==> config.mk <==
export PLATFORM = ihp-sg13g2
export DESIGN_NAME = sysid_check_ctrl
export DESIGN_NICKNAME = d
export VERILOG_FILES = /design/src/rtl/sysid_check_pkg.sv /design/src/rtl/sysid_wait_timer.sv /design/src/rtl/sysid_check_ctrl.sv
export SDC_FILE = /design/constraint.sdc
export NUM_CORES = 1
export LEC_CHECK = 0
export BUFFER_PORTS_ARGS = -buffer_cell sg13g2_buf_2
export CORE_ASPECT_RATIO = 0.7
export CORE_MARGIN = 20
export CORE_UTILIZATION = 40
export CTS_BUF_LIST = sg13g2_buf_8
export DETAILED_ROUTE_END_ITERATION = 7
export PLACE_DENSITY = 0.66
export SLEW_MARGIN = 10
export SYNTH_ARGS = -nofsm -noshare
export SYNTH_HDL_FRONTEND = slang
export SYNTH_SLANG_ARGS = --single-unit
==> constraint.sdc <==
create_clock -name clock -period 1.4 [get_ports clock]
set_input_delay 0 -clock clock [delete_from_list [all_inputs] [get_ports clock]]
set_output_delay 0 -clock clock [all_outputs]
set_load 0.02 [all_outputs]
==> src/rtl/sysid_check_pkg.sv <==
// -----------------------------------------------------------------------------
// sysid_check_pkg
// Shared definitions for the system-ID check controller: FSM state encoding,
// Avalon-MM word addresses and the retry counter width.
// Optional macro SYSID_CHECK_TIMEOUT_EN adds the S_TMO state.
// -----------------------------------------------------------------------------
package sysid_check_pkg;

    localparam int   RETRY_W = 4;
    localparam logic ADDR_ID = 1'b0;
    localparam logic ADDR_TS = 1'b1;

    typedef enum logic [3:0] {
        S_IDLE,
        S_RD_ID,
        S_WT_ID,
        S_RD_TS,
        S_WT_TS,
        S_CMP,
        S_PASS,
        S_FAIL
`ifdef SYSID_CHECK_TIMEOUT_EN
        , S_TMO
`endif
    } state_e;

endpackage

==> src/rtl/sysid_wait_timer.sv <==
// -----------------------------------------------------------------------------
// sysid_wait_timer
// 16-bit wait counter used to bound slave stalls. Counts while count_i is high,
// restarts from zero when clear_i is high, and raises expire_o combinationally
// during the LIMIT-th counted cycle.
// Ports:
//   clk_i     clock
//   rst_ni    asynchronous active-low reset
//   clear_i   restart the count (state change)
//   count_i   count this cycle (controller is in a wait state)
//   expire_o  limit reached in the current cycle
// Only instantiated when SYSID_CHECK_TIMEOUT_EN is defined.
// -----------------------------------------------------------------------------
module sysid_wait_timer #(
    parameter int unsigned LIMIT = 255
) (
    input  logic clk_i,
    input  logic rst_ni,
    input  logic clear_i,
    input  logic count_i,
    output logic expire_o
);

    logic [15:0] cnt_q;
    logic [15:0] cnt_d;

    // cnt_q holds the number of completed cycles, so the LIMIT-th cycle sees LIMIT-1.
    assign expire_o = count_i && (cnt_q == 16'(LIMIT - 1));

    always_comb begin
        cnt_d = cnt_q;
        if (clear_i || !count_i) begin
            cnt_d = '0;
        end else if (!expire_o) begin
            cnt_d = cnt_q + 16'd1;
        end
    end

    always_ff @(posedge clk_i or negedge rst_ni) begin
        if (!rst_ni) begin
            cnt_q <= '0;
        end else begin
            cnt_q <= cnt_d;
        end
    end

endmodule

==> src/rtl/sysid_check_ctrl.sv <==
// -----------------------------------------------------------------------------
// sysid_check_ctrl
// Reads the system-ID word (and optionally the timestamp word) over Avalon-MM,
// compares them with the expected values, retries up to MAX_RETRY times and
// reports pass/fail. A check runs automatically after reset and again on each
// start pulse while not busy.
// Ports:
//   clock, reset_n          clock; asynchronous active-low reset
//   start                   one-cycle request for a new check (ignored when busy)
//   avm_address/avm_read    read master outputs (0 = ID word, 1 = timestamp)
//   avm_waitrequest         slave stall
//   avm_readdata/valid      read data and qualifier
//   busy/done/pass/fail     registered status flags
//   id_value/ts_value       last captured words
//   retry_cnt               retries used in the current/last check
// Optional macro SYSID_CHECK_TIMEOUT_EN: bounds every RD_*/WT_* wait by
// TIMEOUT_CYCLES and reports a timeout as fail through the S_TMO state.
// -----------------------------------------------------------------------------
module sysid_check_ctrl
    import sysid_check_pkg::*;
#(
    parameter logic [31:0] EXPECTED_ID    = 32'h0000_0000,
    parameter logic [31:0] EXPECTED_TS    = 32'h0000_0000,
    parameter bit          CHECK_TS       = 1'b1,
    parameter int unsigned MAX_RETRY      = 3,
    parameter int unsigned TIMEOUT_CYCLES = 255
) (
    input  logic               clock,
    input  logic               reset_n,
    input  logic               start,
    output logic               avm_address,
    output logic               avm_read,
    input  logic               avm_waitrequest,
    input  logic [31:0]        avm_readdata,
    input  logic               avm_readdatavalid,
    output logic               busy,
    output logic               done,
    output logic               pass,
    output logic               fail,
    output logic [31:0]        id_value,
    output logic [31:0]        ts_value,
    output logic [RETRY_W-1:0] retry_cnt
);

    if (MAX_RETRY > 15 || TIMEOUT_CYCLES < 1 || TIMEOUT_CYCLES > 65535) begin : g_bad_params
        $error("sysid_check_ctrl: MAX_RETRY or TIMEOUT_CYCLES out of range");
    end

    localparam logic [RETRY_W-1:0] MAX_RETRY_C = RETRY_W'(MAX_RETRY);

    state_e               state_q, state_d;
    logic                 read_q, read_d;
    logic                 addr_q, addr_d;
    logic                 busy_q, busy_d;
    logic                 done_q, done_d;
    logic                 pass_q, pass_d;
    logic                 fail_q, fail_d;
    logic [31:0]          id_q, id_d;
    logic [31:0]          ts_q, ts_d;
    logic [RETRY_W-1:0]   retry_q, retry_d;
    logic                 match;

    assign match = (id_q == EXPECTED_ID) && (!CHECK_TS || (ts_q == EXPECTED_TS));

`ifdef SYSID_CHECK_TIMEOUT_EN
    logic tmr_count;
    logic tmr_clear;
    logic tmr_expire;

    assign tmr_count = (state_q == S_RD_ID) || (state_q == S_WT_ID) ||
                       (state_q == S_RD_TS) || (state_q == S_WT_TS);
    assign tmr_clear = (state_d != state_q);

    sysid_wait_timer #(
        .LIMIT (TIMEOUT_CYCLES)
    ) u_wait_timer (
        .clk_i    (clock),
        .rst_ni   (reset_n),
        .clear_i  (tmr_clear),
        .count_i  (tmr_count),
        .expire_o (tmr_expire)
    );
`endif

    // Next-state logic. Launching from IDLE/PASS/FAIL clears the retry count;
    // captured words are kept until overwritten by a new read.
    always_comb begin
        state_d = state_q;
        id_d    = id_q;
        ts_d    = ts_q;
        retry_d = retry_q;
        case (state_q)
            S_IDLE: begin
                state_d = S_RD_ID;
                retry_d = '0;
            end
            S_RD_ID: begin
                if (!avm_waitrequest) state_d = S_WT_ID;
            end
            S_WT_ID: begin
                if (avm_readdatavalid) begin
                    id_d    = avm_readdata;
                    state_d = CHECK_TS ? S_RD_TS : S_CMP;
                end
            end
            S_RD_TS: begin
                if (!avm_waitrequest) state_d = S_WT_TS;
            end
            S_WT_TS: begin
                if (avm_readdatavalid) begin
                    ts_d    = avm_readdata;
                    state_d = S_CMP;
                end
            end
            S_CMP: begin
                if (match) begin
                    state_d = S_PASS;
                end else if (retry_q < MAX_RETRY_C) begin
                    retry_d = retry_q + RETRY_W'(1);
                    state_d = S_RD_ID;
                end else begin
                    state_d = S_FAIL;
                end
            end
`ifdef SYSID_CHECK_TIMEOUT_EN
            S_PASS, S_FAIL, S_TMO: begin
`else
            S_PASS, S_FAIL: begin
`endif
                if (start) begin
                    state_d = S_RD_ID;
                    retry_d = '0;
                end
            end
            default: state_d = S_IDLE;
        endcase
`ifdef SYSID_CHECK_TIMEOUT_EN
        // A handshake completing in the expiring cycle still wins over the timeout.
        if (tmr_expire && (state_d == state_q)) state_d = S_TMO;
`endif
    end

    // Status and bus outputs are decoded from the next state so they change on
    // the edge that enters the state.
    always_comb begin
        read_d = (state_d == S_RD_ID) || (state_d == S_RD_TS);
        addr_d = ((state_d == S_RD_TS) || (state_d == S_WT_TS)) ? ADDR_TS : ADDR_ID;
        pass_d = (state_d == S_PASS);
`ifdef SYSID_CHECK_TIMEOUT_EN
        fail_d = (state_d == S_FAIL) || (state_d == S_TMO);
`else
        fail_d = (state_d == S_FAIL);
`endif
        done_d = pass_d || fail_d;
        busy_d = (state_d != S_IDLE) && !done_d;
    end

    always_ff @(posedge clock or negedge reset_n) begin
        if (!reset_n) begin
            state_q <= S_IDLE;
            read_q  <= 1'b0;
            addr_q  <= ADDR_ID;
            busy_q  <= 1'b0;
            done_q  <= 1'b0;
            pass_q  <= 1'b0;
            fail_q  <= 1'b0;
            id_q    <= '0;
            ts_q    <= '0;
            retry_q <= '0;
        end else begin
            state_q <= state_d;
            read_q  <= read_d;
            addr_q  <= addr_d;
            busy_q  <= busy_d;
            done_q  <= done_d;
            pass_q  <= pass_d;
            fail_q  <= fail_d;
            id_q    <= id_d;
            ts_q    <= ts_d;
            retry_q <= retry_d;
        end
    end

    assign avm_read    = read_q;
    assign avm_address = addr_q;
    assign busy        = busy_q;
    assign done        = done_q;
    assign pass        = pass_q;
    assign fail        = fail_q;
    assign id_value    = id_q;
    assign ts_value    = ts_q;
    assign retry_cnt   = retry_q;

endmodule

==> flow_summary.rst, run 1 <==
.. list-table::
   :header-rows: 1

   * - Metric
     - Value
   * - Library cell with the largest summed area after synthesis
     - dfrbpq_1
   * - RePlAce Congestion
     - about 0.55
   * - Pins over their fanout limit
     - 1
   * - Aggregate global routing overflow
     - 0
   * - Number of vias after detailed routing
     - approximately 2,500
   * - Sequential fraction of the synthesis area
     - 63.5%
   * - Most used flip-flop cell after synthesis
     - dfrbpq_1
   * - Total area of sequential cells
     - 3770 um2
   * - Mapped cell area
     - around 6000 um2
   * - Wire length of the first global-routing pass
     - between 20,000 and 25,000 um
   * - Final design instance area without fill
     - ~8000 um2
   * - Cell types occupying the most area after synthesis
     - dfrbpq_1 63%, mux2_1 20%, nor4_2 4.0%, o21ai_1 2.3%, nand2_1 1.3%
   * - Tap Count
     - 0
   * - Final Critical Period
     - 1.30 ns
   * - Transition time at the pin with the least slew margin
     - between 0.2 and 0.3 ns
   * - Vias in the first global route
     - 2,801
   * - CP peak stage delay
     - 0.21 ns
   * - Final Skew
     - roughly 0.0045 ns
   * - Post-Synthesis Cells
     - roughly 240
   * - Synth unique cells
     - 22
   * - Maximum vdd ir drop
     - between 0.01 and 0.015 V
   * - Antenna violations before repair
     - 0
   * - Multi-input gate area in the final layout
     - 2080 um2
   * - Fillers
     - 746
   * - Leak Pwr
     - ~450 nW
   * - Buffer depth of the longest clock path
     - 2
   * - Synth warnings
     - 1
   * - Launching element type of the critical path
     - register
   * - Height of the chip
     - 142 um
   * - Detailed placement HPWL
     - 11,000 um
   * - Number of I/O port buffers
     - 110
   * - Relative slew slack
     - 88.1%
   * - Count of buffering cells on the critical path with inverters included
     - 2
   * - Worst-path cell chain
     - nor4_1 -> nand4_1 -> nor4_2 -> buf_4 -> buf_1 -> o21ai_1 -> nand2b_1
   * - Wire length reported by the detailed router
     - 13,900 um
   * - Overall fraction of global-route tracks in use
     - under 10%
   * - Failing checks
     - max-fanout violations
   * - Antenna diode count
     - 0
   * - Remaining antenna violation count
     - 0
   * - RSZ-0062 raised after global routing
     - false
   * - Die Footprint
     - 26,400 um2
   * - Clock tree root buffer cell
     - buf_8
   * - Clock edge transition at the registers on the reported setup and hold paths
     - 0.03 ns
   * - Ports placed on the boundary
     - 111
   * - #FFs+latches synth
     - 77
   * - Arrival time of data at the critical path endpoint
     - between 1 and 1.5 ns
   * - Total core area
     - 14,300 um2
   * - Count of placed standard cells including taps
     - 373
   * - Status
     - finished with violations
   * - Routed len/inst
     - 32.6 um
   * - Starting utilization of the core area
     - between 40% and 50%
   * - Final setup violation count
     - 0
   * - Instance area at placement
     - ~7200 um2
   * - Number of rows in the core area
     - 26
   * - TritonCTS clock tree
     - built
   * - Category of the most critical setup path
     - reg2reg
   * - Post-route clock period utilization
     - 92.7%
   * - Net count after synthesis
     - between 200 and 300
   * - Total iterations of the first detailed-routing run
     - 4
   * - Iteration-0 DRC Markers
     - 134
   * - Total Power
     - about 0.0089 W
   * - Number of standard cells in the final layout excluding fillers
     - roughly 430
   * - Via-per-instance ratio
     - 5.82
   * - Worst EP required
     - 1.51 ns
   * - Total power per unit cell area
     - roughly 1100 nW/um2
   * - Fin nets
     - 461
   * - Family with the most delay on the worst path
     - simple AND/OR/NAND/NOR gates
   * - Number of buffers inserted during clock tree synthesis
     - 17
   * - Endpoint class of the critical path
     - register
   * - Sink Count
     - 77
   * - Largest net degree at the start of global routing
     - 17
   * - Number of remaining DRC errors
     - 0
   * - Horiz. Die Dim
     - 186 um
   * - Final-report hold violation count
     - 0
   * - Standard cell with the maximum stage delay on the critical path
     - nor4_1
   * - Average cell area after synthesis
     - 24.9 um2
   * - Post-CTS repair timing setup buffer count
     - 0
   * - F_max
     - 770 MHz
   * - Fin Setup TNS
     - 0 ns
   * - Final Max Slew Viols
     - 0
   * - Clock latency at the later pin of the worst-skew pair
     - 0.23 ns
   * - Synth-to-layout area growth
     - 36.7%
   * - Max-capacitance violation count
     - 0
   * - Proportion of layout cells with a drive suffix above 1
     - 35.1%
   * - Maximum net fanout on the critical path
     - 7
   * - Path category of the worst min-delay check
     - in2reg
   * - Max H-tree Level
     - 4
   * - Yosys top cell area share
     - 63.5%
==> stage by stage <==
stage	setup slack (ns)	hold slack, ns	utilization (%)
floorplan	0.232	0.0970	-
global placement	-0.0124	0.197	50.1
detailed placement	0.0627	0.198	50.1
CTS	0.0416	0.0453	56.7
global route	0.000444	0.0591	56.9
finish	0.102	0.0525	56.9
==> worst reg2reg max path, delay by kind of cell (launching register included) <==
kind / cells / stage delay [ns]
AO/OA/AOI/OAI: 1 / 0.07
buffers and inverters: 2 / 0.27
flip-flops: 1 / 0.19
AND/OR/NAND/NOR: 4 / 0.67
==> repair_timing <==
| item | 4_1_cts | 5_1_grt |
|---|---|---|
| hold buffers | 32 | 0 |
| resized for setup | 0 | 3 |
| endpoints found under the setup margin | 0 | 3 |
| hold endpoints to repair | 63 | 0 |
==> final timing paths <==
kind / from / endpoint / slack [ns] / cells after the start
worst max-delay path: id_value[1] / retry_cnt[0] / 0.10 / 7
worst min-delay path: start / pass / 0.05 / 4
worst max register to register: id_value[1] / retry_cnt[0] / 0.10 / 7
worst min register to register: retry_cnt[2] / retry_cnt[2] / 0.29 / 1
max in group asynchronous: reset_n / ts_value[24] / 0.92 / 3
min in group asynchronous: reset_n / id_value[24] / 0.17 / 2
==> layer usage <==
layer,GRT usage [%],routed length (um)
Metal2,16.7,7090
Metal3,12.3,6650
Metal4,0,135
Metal5,0,0
==> sequential cells by signal, indices dropped and copies added, names as in the netlist <==
name         cells
id_value        32
pass             1
busy             1
state_q          3
ts_value        32
retry_cnt        4
done             1
avm_address      1
avm_read         1
fail             1
==> cells in the mapped netlist, types with 2 or more instances <==
| cell type | n |
|---|---|
| nand3_1 | 2 |
| nor2_1 | 4 |
| o21ai_1 | 15 |
| dfrbpq_1 | 77 |
| buf_1 | 9 |
| a22oi_1 | 4 |
| nand2b_1 | 4 |
| nor4_1 | 6 |
| mux2_1 | 65 |
| nor4_2 | 11 |
| nand4_1 | 5 |
| nor2b_1 | 8 |
| nand2_1 | 11 |
| inv_1 | 7 |
| and2_1 | 4 |
==> layout by cell type (no fill, tap or decap) <==
master	instances
a21oi_2	1
buf_8	19
buf_4	2
and2_1	4
nand2_1	11
nor2b_1	8
dlygate4sd3_1	32
nor4_1	4
a21oi_1	1
inv_1	10
mux2_1	65
nor2_1	4
a22oi_1	4
nand2b_1	4
nor3_1	1
buf_1	28
buf_2	112
nand2_2	1
nor3_2	1
or2_1	1
nand4_1	5
o21ai_1	15
nand3_1	2
nor4_2	13
dfrbpq_1	77
==> final cells by class <==
type / instances / area share, %
Clock buffer: 17 / 4.93
Clock inverter: 3 / 0.201
Inverter: 7 / 0.469
Multi-Input combinational cell: 145 / 25.6
Sequential cell: 77 / 46.4
Timing Repair Buffer: 176 / 22.4
==> power breakdown <==
part	internal [W]	switching, W	total [W]
combinational	0.00126	0.00128	0.00253
clock	0.000889	0.000580	0.00147
sequential	0.00432	0.000572	0.00489
==> cells by family (layout without fill, tap and decap cells) <==
group           Yosys count  in the layout  synth area share, %
flops                    77             77                 63.5
mux                      65             65                 19.8
simple gates             59             59                 11.4
compound gates           21             21                 3.42
buf+inv                  17            203                 1.89
Power figures use the tool's default switching activity.
==> run 2, diff against run 1 <==
--- a/config.mk
+++ b/config.mk
@@ -7,11 +7,12 @@
 export LEC_CHECK = 0
 export BUFFER_PORTS_ARGS = -buffer_cell sg13g2_buf_2
 export CORE_ASPECT_RATIO = 0.7
-export CORE_MARGIN = 20
+export CORE_MARGIN = 30
 export CORE_UTILIZATION = 40
 export CTS_BUF_LIST = sg13g2_buf_8
 export DETAILED_ROUTE_END_ITERATION = 7
 export PLACE_DENSITY = 0.66
+export RECOVER_POWER = 100
 export SLEW_MARGIN = 10
 export SYNTH_ARGS = -nofsm -noshare
 export SYNTH_HDL_FRONTEND = slang
==> run 2 against run 1 <==
Net effect:
- cell count shrank 1.2%
- worst hold slack gained 0.020 ns
- final area shrank 2.9%
- clock skew shrank 0.0011 ns
- clock power is essentially flat
- largest cell class unchanged
- clock-buffer cell count is the same
- the run still ends with max-fanout violations unresolved
- largest power group unchanged
- first-iteration DRC count shrank 10%
- total power shrank 2.3%
- register-to-register slack is essentially flat
- sequential power is essentially flat
- via count grew 1.4%
==> flow_summary.rst, run 2 (synthesis results as in run 1) <==
.. list-table::
   :header-rows: 1

   * - Metric
     - Value
   * - Status
     - finished with violations (unchanged)
   * - Failing checks
     - max-fanout violations (unchanged)
   * - Worst EP required
     - 1.51 ns (about the same)
   * - Leak Pwr
     - 454 nW (was 448 nW)
   * - RePlAce Congestion
     - 0.549 (was 0.547)
   * - Number of buffers inserted during clock tree synthesis
     - 17 (unchanged)
   * - Arrival time of data at the critical path endpoint
     - 1.41 ns (about the same)
   * - Synth-to-layout area growth
     - 32.7% (was 36.7%)
   * - Resized cells post-CTS
     - 0 (unchanged)
   * - Launching element type of the critical path
     - register (unchanged)
   * - Leading cell types in the layout, fill and taps excluded
     - 100 x buf_1, 77 x dfrbpq_1, 65 x mux2_1, 39 x buf_2, 32 x dlygate4sd3_1 (was 112 x buf_2, 77 x dfrbpq_1, 65 x mux2_1, 32 x dlygate4sd3_1, 28 x buf_1)
   * - Starting utilization of the core area
     - 41.6% (unchanged)
   * - Wire length of the first global-routing pass
     - 21,800 um (was 20,400 um)
   * - Max-capacitance violation count
     - 0 (unchanged)
   * - Max H-tree Level
     - 4 (unchanged)
   * - Overall fraction of global-route tracks in use
     - 6.04% (was 7.13%)
   * - Post-route clock period utilization
     - 93.1% (was 92.7%)
   * - Number of I/O port buffers
     - 110 (unchanged)
   * - Clock tree root buffer cell
     - buf_8 (unchanged)
   * - Antenna diode count
     - 0 (unchanged)
   * - Buffer depth of the longest clock path
     - 2 (unchanged)
   * - Antenna violations before repair
     - 0 (unchanged)
   * - Path category of the worst min-delay check
     - in2reg (unchanged)
   * - Routed len/inst
     - 35.3 um (was 32.6 um)
   * - Final-report hold violation count
     - 0 (unchanged)
   * - Fin Setup TNS
     - 0 ns (unchanged)
   * - Total power per unit cell area
     - 1100 nW/um2 (was 1090 nW/um2)
   * - Aggregate global routing overflow
     - 0 (unchanged)
   * - Most common cell after layout, fill and taps aside
     - buf_1 (was buf_2)
   * - Iteration-0 DRC Markers
     - 120 (was 134)
   * - Tap Count
     - 0 (unchanged)
   * - Sequential Power Share
     - 56.2% (was 55.0%)
   * - Proportion of layout cells with a drive suffix above 1
     - 16.7% (was 35.1%)
   * - Pins over their fanout limit
     - 1 (unchanged)
   * - Total iterations of the first detailed-routing run
     - 4 (unchanged)
   * - Total Power
     - 0.00868 W (was 0.00889 W)
   * - Clock latency at the later pin of the worst-skew pair
     - 0.23 ns (about the same)
   * - TritonCTS clock tree
     - built (unchanged)
   * - Cell Int Power
     - 0.00626 W (was 0.00646 W)
   * - F_max
     - 767 MHz (was 770 MHz)
   * - Comb pwr share
     - 27.1% (was 28.5%)
   * - Number of remaining DRC errors
     - 0 (unchanged)
   * - Clock edge transition at the registers on the reported setup and hold paths
     - 0.03 ns (about the same)
   * - Height of the chip
     - 162 um (was 142 um)
   * - Final Critical Period
     - 1.30 ns (about the same)
   * - Relative slew slack
     - 89.2% (was 88.1%)
   * - Via-per-instance ratio
     - 5.97 (was 5.82)
   * - Largest net degree at the start of global routing
     - 17 (unchanged)
   * - Maximum net fanout on the critical path
     - 8 (was 7)
   * - Ports placed on the boundary
     - 111 (unchanged)
   * - Die Footprint
     - 33,300 um2 (was 26,400 um2)
   * - Remaining antenna violation count
     - 0 (unchanged)
   * - Number of rows in the core area
     - 26 (unchanged)
   * - Transition time at the pin with the least slew margin
     - 0.272 ns (was 0.299 ns)
   * - Endpoint class of the critical path
     - register (unchanged)
   * - Post-CTS repair timing setup buffer count
     - 0 (unchanged)
   * - Sink Count
     - 77 (unchanged)
   * - Final setup violation count
     - 0 (unchanged)
   * - Wire length reported by the detailed router
     - 14,800 um (was 13,900 um)
   * - Vias in the first global route
     - 2,829 (was 2,801)
   * - Fin nets
     - 456 (was 461)
   * - Sw frac
     - 27.9% (was 27.3%)
   * - Number of vias after detailed routing
     - 2,508 (was 2,474)
   * - Switching power of the nets
     - 0.00243 W (about the same)
   * - Final Skew
     - 0.00340 ns (was 0.00453 ns)
   * - Maximum vdd ir drop
     - 0.0120 V (was 0.0119 V)
   * - Horiz. Die Dim
     - 206 um (was 186 um)
   * - Total core area
     - 14,300 um2 (unchanged)
   * - Detailed placement HPWL
     - 12,000 um (was 11,000 um)
   * - Final Max Slew Viols
     - 0 (unchanged)
   * - Category of the most critical setup path
     - reg2reg (unchanged)
   * - Clock network fraction of design power
     - 16.7% (was 16.5%)
   * - RSZ-0062 raised after global routing
     - false (unchanged)
[run 2: power groups by stage]
stage / combinational, W / clock (W) / sequential, W
finish: 0.00235 / 0.00145 / 0.00488
global route: 0.00256 / 0.00156 / 0.00499
CTS: 0.00261 / 0.00148 / 0.00491
detailed placement: 0.00255 / 0 / 0.00492
global placement: 0.00255 / 0 / 0.00490
floorplan: 0.000930 / 0 / 0.00528
[run 2: stage by stage]
stage / area, um2 / cells / hold WS (ns) / util (%) / worst slack (ns)
CTS: 8110 / 420 / 0.0196 / 56.7 / 0.0845
global placement: 7170 / 368 / 0.198 / 50.1 / 0.102
global route: 7890 / 420 / 0.0680 / 55.2 / 0.0154
finish: 7890 / 420 / 0.0726 / 55.2 / 0.0960
detailed placement: 7170 / 368 / 0.198 / 50.1 / 0.0950
floorplan: 5940 / 239 / 0.0970 / - / 0.232
[run 2: layout make-up]
| cell class | count | area [um2] |
|---|---|---|
| Clock buffer | 17 | 401 |
| Sequential cell | 77 | 3770 |
| Multi-Input combinational cell | 145 | 2060 |
| Clock inverter | 3 | 16.3 |
| Timing Repair Buffer | 171 | 1600 |
| Inverter | 7 | 38.1 |
| Fill cell | 760 | 6400 |
[run 2: what timing repair did]
| action | 4_1_cts | 5_1_grt |
|---|---|---|
| hold buffers | 32 | 0 |
| setup endpoints to repair | 0 | 0 |
| endpoints found under the hold margin | 63 | 0 |
[run 2: final timing paths]
kind,start,to,slack (ns),depth (start not counted)
max in group asynchronous,reset_n,id_value[4],0.80,3
max reg2reg,state_q[1],id_value[28],0.1,5
min in group asynchronous,reset_n,id_value[18],0.10,1
min reg2reg,retry_cnt[2],retry_cnt[2],0.29,1
min,avm_readdatavalid,avm_address,0.07,3
max,state_q[1],id_value[28],0.1,5
[run 2: critical path, cell delays in order, from the launching register on]
cell      delay [ns]
dfrbpq_1        0.27
nor2b_1         0.16
nor2b_1         0.11
buf_1           0.21
buf_1           0.24
mux2_1          0.20
[run 2: per-layer routing]
metal   routed length (um)  global-route usage, %
Metal5                   2                      0
Metal4                 129                      0
Metal3                7080                   10.5
Metal2                7600                   14.0
==> run 3, diff against run 2 <==
--- a/config.mk
+++ b/config.mk
@@ -5,6 +5,7 @@
 export SDC_FILE = /design/constraint.sdc
 export NUM_CORES = 1
 export LEC_CHECK = 0
+export ABC_CLOCK_PERIOD_IN_PS = 1400
 export BUFFER_PORTS_ARGS = -buffer_cell sg13g2_buf_2
 export CORE_ASPECT_RATIO = 0.7
 export CORE_MARGIN = 30
@@ -12,7 +13,7 @@
 export CTS_BUF_LIST = sg13g2_buf_8
 export DETAILED_ROUTE_END_ITERATION = 7
 export PLACE_DENSITY = 0.66
-export RECOVER_POWER = 100
+export RECOVER_POWER = 25
 export SLEW_MARGIN = 10
 export SYNTH_ARGS = -nofsm -noshare
 export SYNTH_HDL_FRONTEND = slang
==> run 3 against run 2 <==
Net effect:
- total power rose by 2.4%
- clock-buffer cell count did not move
- worst setup slack got worse by 0.012 ns
- sequential share of layout area fell by 1.3 points
- flip-flop and latch count did not move
- the flow still finishes with violations (max-fanout violations)
- via count barely moved
- combinational power rose by 8.5%
- final area rose by 2.7%
- sequential power barely moved
- routed wire length rose by 0.34%
- clock power barely moved
==> flow_summary.rst, run 3 (synthesis results as in run 1) <==
.. list-table::
   :header-rows: 1

   * - Metric
     - Value
   * - Maximum net fanout on the critical path
     - 8 (unchanged)
   * - Arrival time of data at the critical path endpoint
     - 1.42 ns (was 1.41 ns)
   * - Worst hold start
     - avm_readdatavalid (unchanged)
   * - Antenna diode count
     - 0 (unchanged)
   * - Height of the chip
     - 162 um (unchanged)
   * - Sw frac
     - 27.3% (was 27.9%)
   * - Leak Pwr
     - 454 nW (about the same)
   * - Worst R2R Start
     - id_value[17] (was state_q[1])
   * - Reg2reg path depth
     - 7 (was 5)
   * - Clock edge transition at the registers on the reported setup and hold paths
     - 0.03 ns (about the same)
   * - Number of remaining DRC errors
     - 0 (unchanged)
   * - Post-route clock period utilization
     - 94.0% (was 93.1%)
   * - Synth-to-layout area growth
     - 36.4% (was 32.7%)
   * - Number of I/O port buffers
     - 110 (unchanged)
   * - Worst-case hold slack
     - 0.0742 ns (was 0.0726 ns)
   * - Maximum vdd ir drop
     - 0.0121 V (was 0.0120 V)
   * - Sink Count
     - 77 (unchanged)
   * - Launching element type of the critical path
     - register (unchanged)
   * - Final-report hold violation count
     - 0 (unchanged)
   * - Number of vias after detailed routing
     - 2,510 (was 2,508)
   * - Largest net degree at the start of global routing
     - 17 (unchanged)
   * - Sum of Metal4 wire segment lengths after detailed routing
     - 183 um (was 129 um)
   * - Category of the most critical setup path
     - reg2reg (unchanged)
   * - Relative slew slack
     - 86.2% (was 89.2%)
   * - Starting utilization of the core area
     - 41.6% (unchanged)
   * - RePlAce Congestion
     - 0.549 (unchanged)
   * - Number of buffers inserted during clock tree synthesis
     - 17 (unchanged)
   * - Post-CTS Hold Buffers
     - 32 (unchanged)
   * - Final setup violation count
     - 0 (unchanged)
   * - Final Max Slew Viols
     - 0 (unchanged)
   * - Fin nets
     - 456 (unchanged)
   * - Total core area
     - 14,300 um2 (unchanged)
   * - Tap Count
     - 0 (unchanged)
   * - Capture endpoint of the worst hold path
     - avm_address (unchanged)
   * - Number of rows in the core area
     - 26 (unchanged)
   * - Total Power
     - 0.00889 W (was 0.00868 W)
   * - Flop2flop setup slack
     - 0.08 ns (was 0.1 ns)
   * - Final Skew
     - 0.00357 ns (was 0.00340 ns)
   * - Final worst slack
     - 0.0844 ns (was 0.0960 ns)
   * - Instance area at placement
     - 7170 um2 (unchanged)
   * - Detailed placement HPWL
     - 12,000 um (unchanged)
   * - Antenna violations before repair
     - 0 (unchanged)
   * - Comb pwr share
     - 28.7% (was 27.1%)
   * - Proportion of layout cells with a drive suffix above 1
     - 35.5% (was 16.7%)
   * - Remaining antenna violation count
     - 0 (unchanged)
   * - Max H-tree Level
     - 4 (unchanged)
   * - Fin Setup TNS
     - 0 ns (unchanged)
   * - Wire length reported by the detailed router
     - 14,900 um (was 14,800 um)
   * - Horiz. Die Dim
     - 206 um (unchanged)
   * - Clock latency at the later pin of the worst-skew pair
     - 0.23 ns (about the same)
   * - Endpoint class of the critical path
     - register (unchanged)
   * - Overall fraction of global-route tracks in use
     - 6.04% (unchanged)
   * - Final design instance area without fill
     - 8100 um2 (was 7890 um2)
   * - Total power per unit cell area
     - 1100 nW/um2 (about the same)
   * - Wire length on Metal3
     - 7080 um (about the same)
   * - Vias in the first global route
     - 2,829 (unchanged)
   * - Via-per-instance ratio
     - 5.98 (was 5.97)
   * - Switching power of the nets
     - 0.00243 W (about the same)
   * - Worst EP required
     - 1.51 ns (about the same)
   * - Most common cell after layout, fill and taps aside
     - buf_2 (was buf_1)
   * - Aggregate global routing overflow
     - 0 (unchanged)
   * - Wire length of the first global-routing pass
     - 21,800 um (unchanged)
   * - TritonCTS clock tree
     - built (unchanged)
   * - Transition time at the pin with the least slew margin
     - 0.347 ns (was 0.272 ns)
   * - Iteration-0 DRC Markers
     - 119 (was 120)
   * - F_max
     - 760 MHz (was 767 MHz)
   * - Status
     - finished with violations (unchanged)
   * - Total iterations of the first detailed-routing run
     - 4 (unchanged)
   * - Worst slack after detailed placement
     - 0.0950 ns (unchanged)
   * - Leading cell types in the layout, fill and taps excluded
     - 113 x buf_2, 77 x dfrbpq_1, 65 x mux2_1, 32 x dlygate4sd3_1, 22 x buf_8 (was 100 x buf_1, 77 x dfrbpq_1, 65 x mux2_1, 39 x buf_2, 32 x dlygate4sd3_1)
   * - Die Footprint
     - 33,300 um2 (unchanged)
   * - Cell Int Power
     - 0.00646 W (was 0.00626 W)
   * - Clock network fraction of design power
     - 16.3% (was 16.7%)
   * - Hold path cells
     - 3 (unchanged)
   * - Ports placed on the boundary
     - 111 (unchanged)
   * - Detailed-routing wirelength on Metal2
     - 7600 um (about the same)
   * - Max-capacitance violation count
     - 0 (unchanged)
   * - Failing checks
     - max-fanout violations (unchanged)
   * - Pins over their fanout limit
     - 1 (unchanged)
   * - Buffer depth of the longest clock path
     - 2 (unchanged)
   * - Clock tree root buffer cell
     - buf_8 (unchanged)
   * - RSZ-0062 raised after global routing
     - false (unchanged)
   * - Sequential Power Share
     - 55.0% (was 56.2%)
   * - Post-CTS repair timing setup buffer count
     - 0 (unchanged)
   * - Routed len/inst
     - 35.4 um (was 35.3 um)
   * - Reg2reg end
     - retry_cnt[0] (was id_value[28])
   * - Path category of the worst min-delay check
     - in2reg (unchanged)
   * - Resized cells post-CTS
     - 0 (unchanged)
   * - Final Critical Period
     - 1.32 ns (was 1.30 ns)
## run 3: changes by cell type in the layout (fill, tap and decap cells not counted)
cell / change
buf_1: -79
buf_2: +74
buf_8: +5
## run 3: worst max-delay path, cell delays in order, from the launching register on
cell	delay (ns)
dfrbpq_1	0.20
nor4_2	0.17
nand4_1	0.27
nor4_2	0.18
buf_2	0.16
buf_1	0.11
o21ai_1	0.07
nand2b_1	0.04
## run 3: per-stage QoR
step	utilization, %	instances
finish	56.7	420
detailed placement	50.1	368
CTS	56.7	420
floorplan	-	239
global route	56.7	420
global placement	50.1	368
## run 3: per-layer routing
metal	share of wire, %	GRT usage [%]	vias up
Metal1	-	-	1288
Metal2	51	14.0	1179
Metal3	48	10.5	43
Metal4	1.2	0	0
Metal5	0	0	-
## run 3: worst max-delay path by stage
stage	startpoint	end	slack [ns]	cells past startpoint
3_5_place_dp	id_value[17]	state_q[2]	0.09	7
5_1_grt	id_value[17]	fail	0.01	6
2_1_floorplan	ts_value[8]	pass	0.23	5
4_1_cts	id_value[17]	state_q[2]	0.08	7
3_3_place_gp	ts_value[19]	state_q[2]	0.10	7
6_report	id_value[17]	retry_cnt[0]	0.08	7
## run 3: layout make-up
class	count	area, um2
fill	722	6190
sequential	77	3770
multi-input combinational	145	2060
timing repair buffer	171	1820
clock buffer	17	401
inverter	7	38.1
clock inverter	3	16.3
## run 3: power by group through the flow
stage,sequential [W],combinational (W),clock [W]
2_1_floorplan,0.00528,0.000930,0
3_3_place_gp,0.00490,0.00255,0
3_5_place_dp,0.00492,0.00255,0
4_1_cts,0.00491,0.00261,0.00148
5_1_grt,0.00500,0.00277,0.00156
6_report,0.00489,0.00255,0.00145
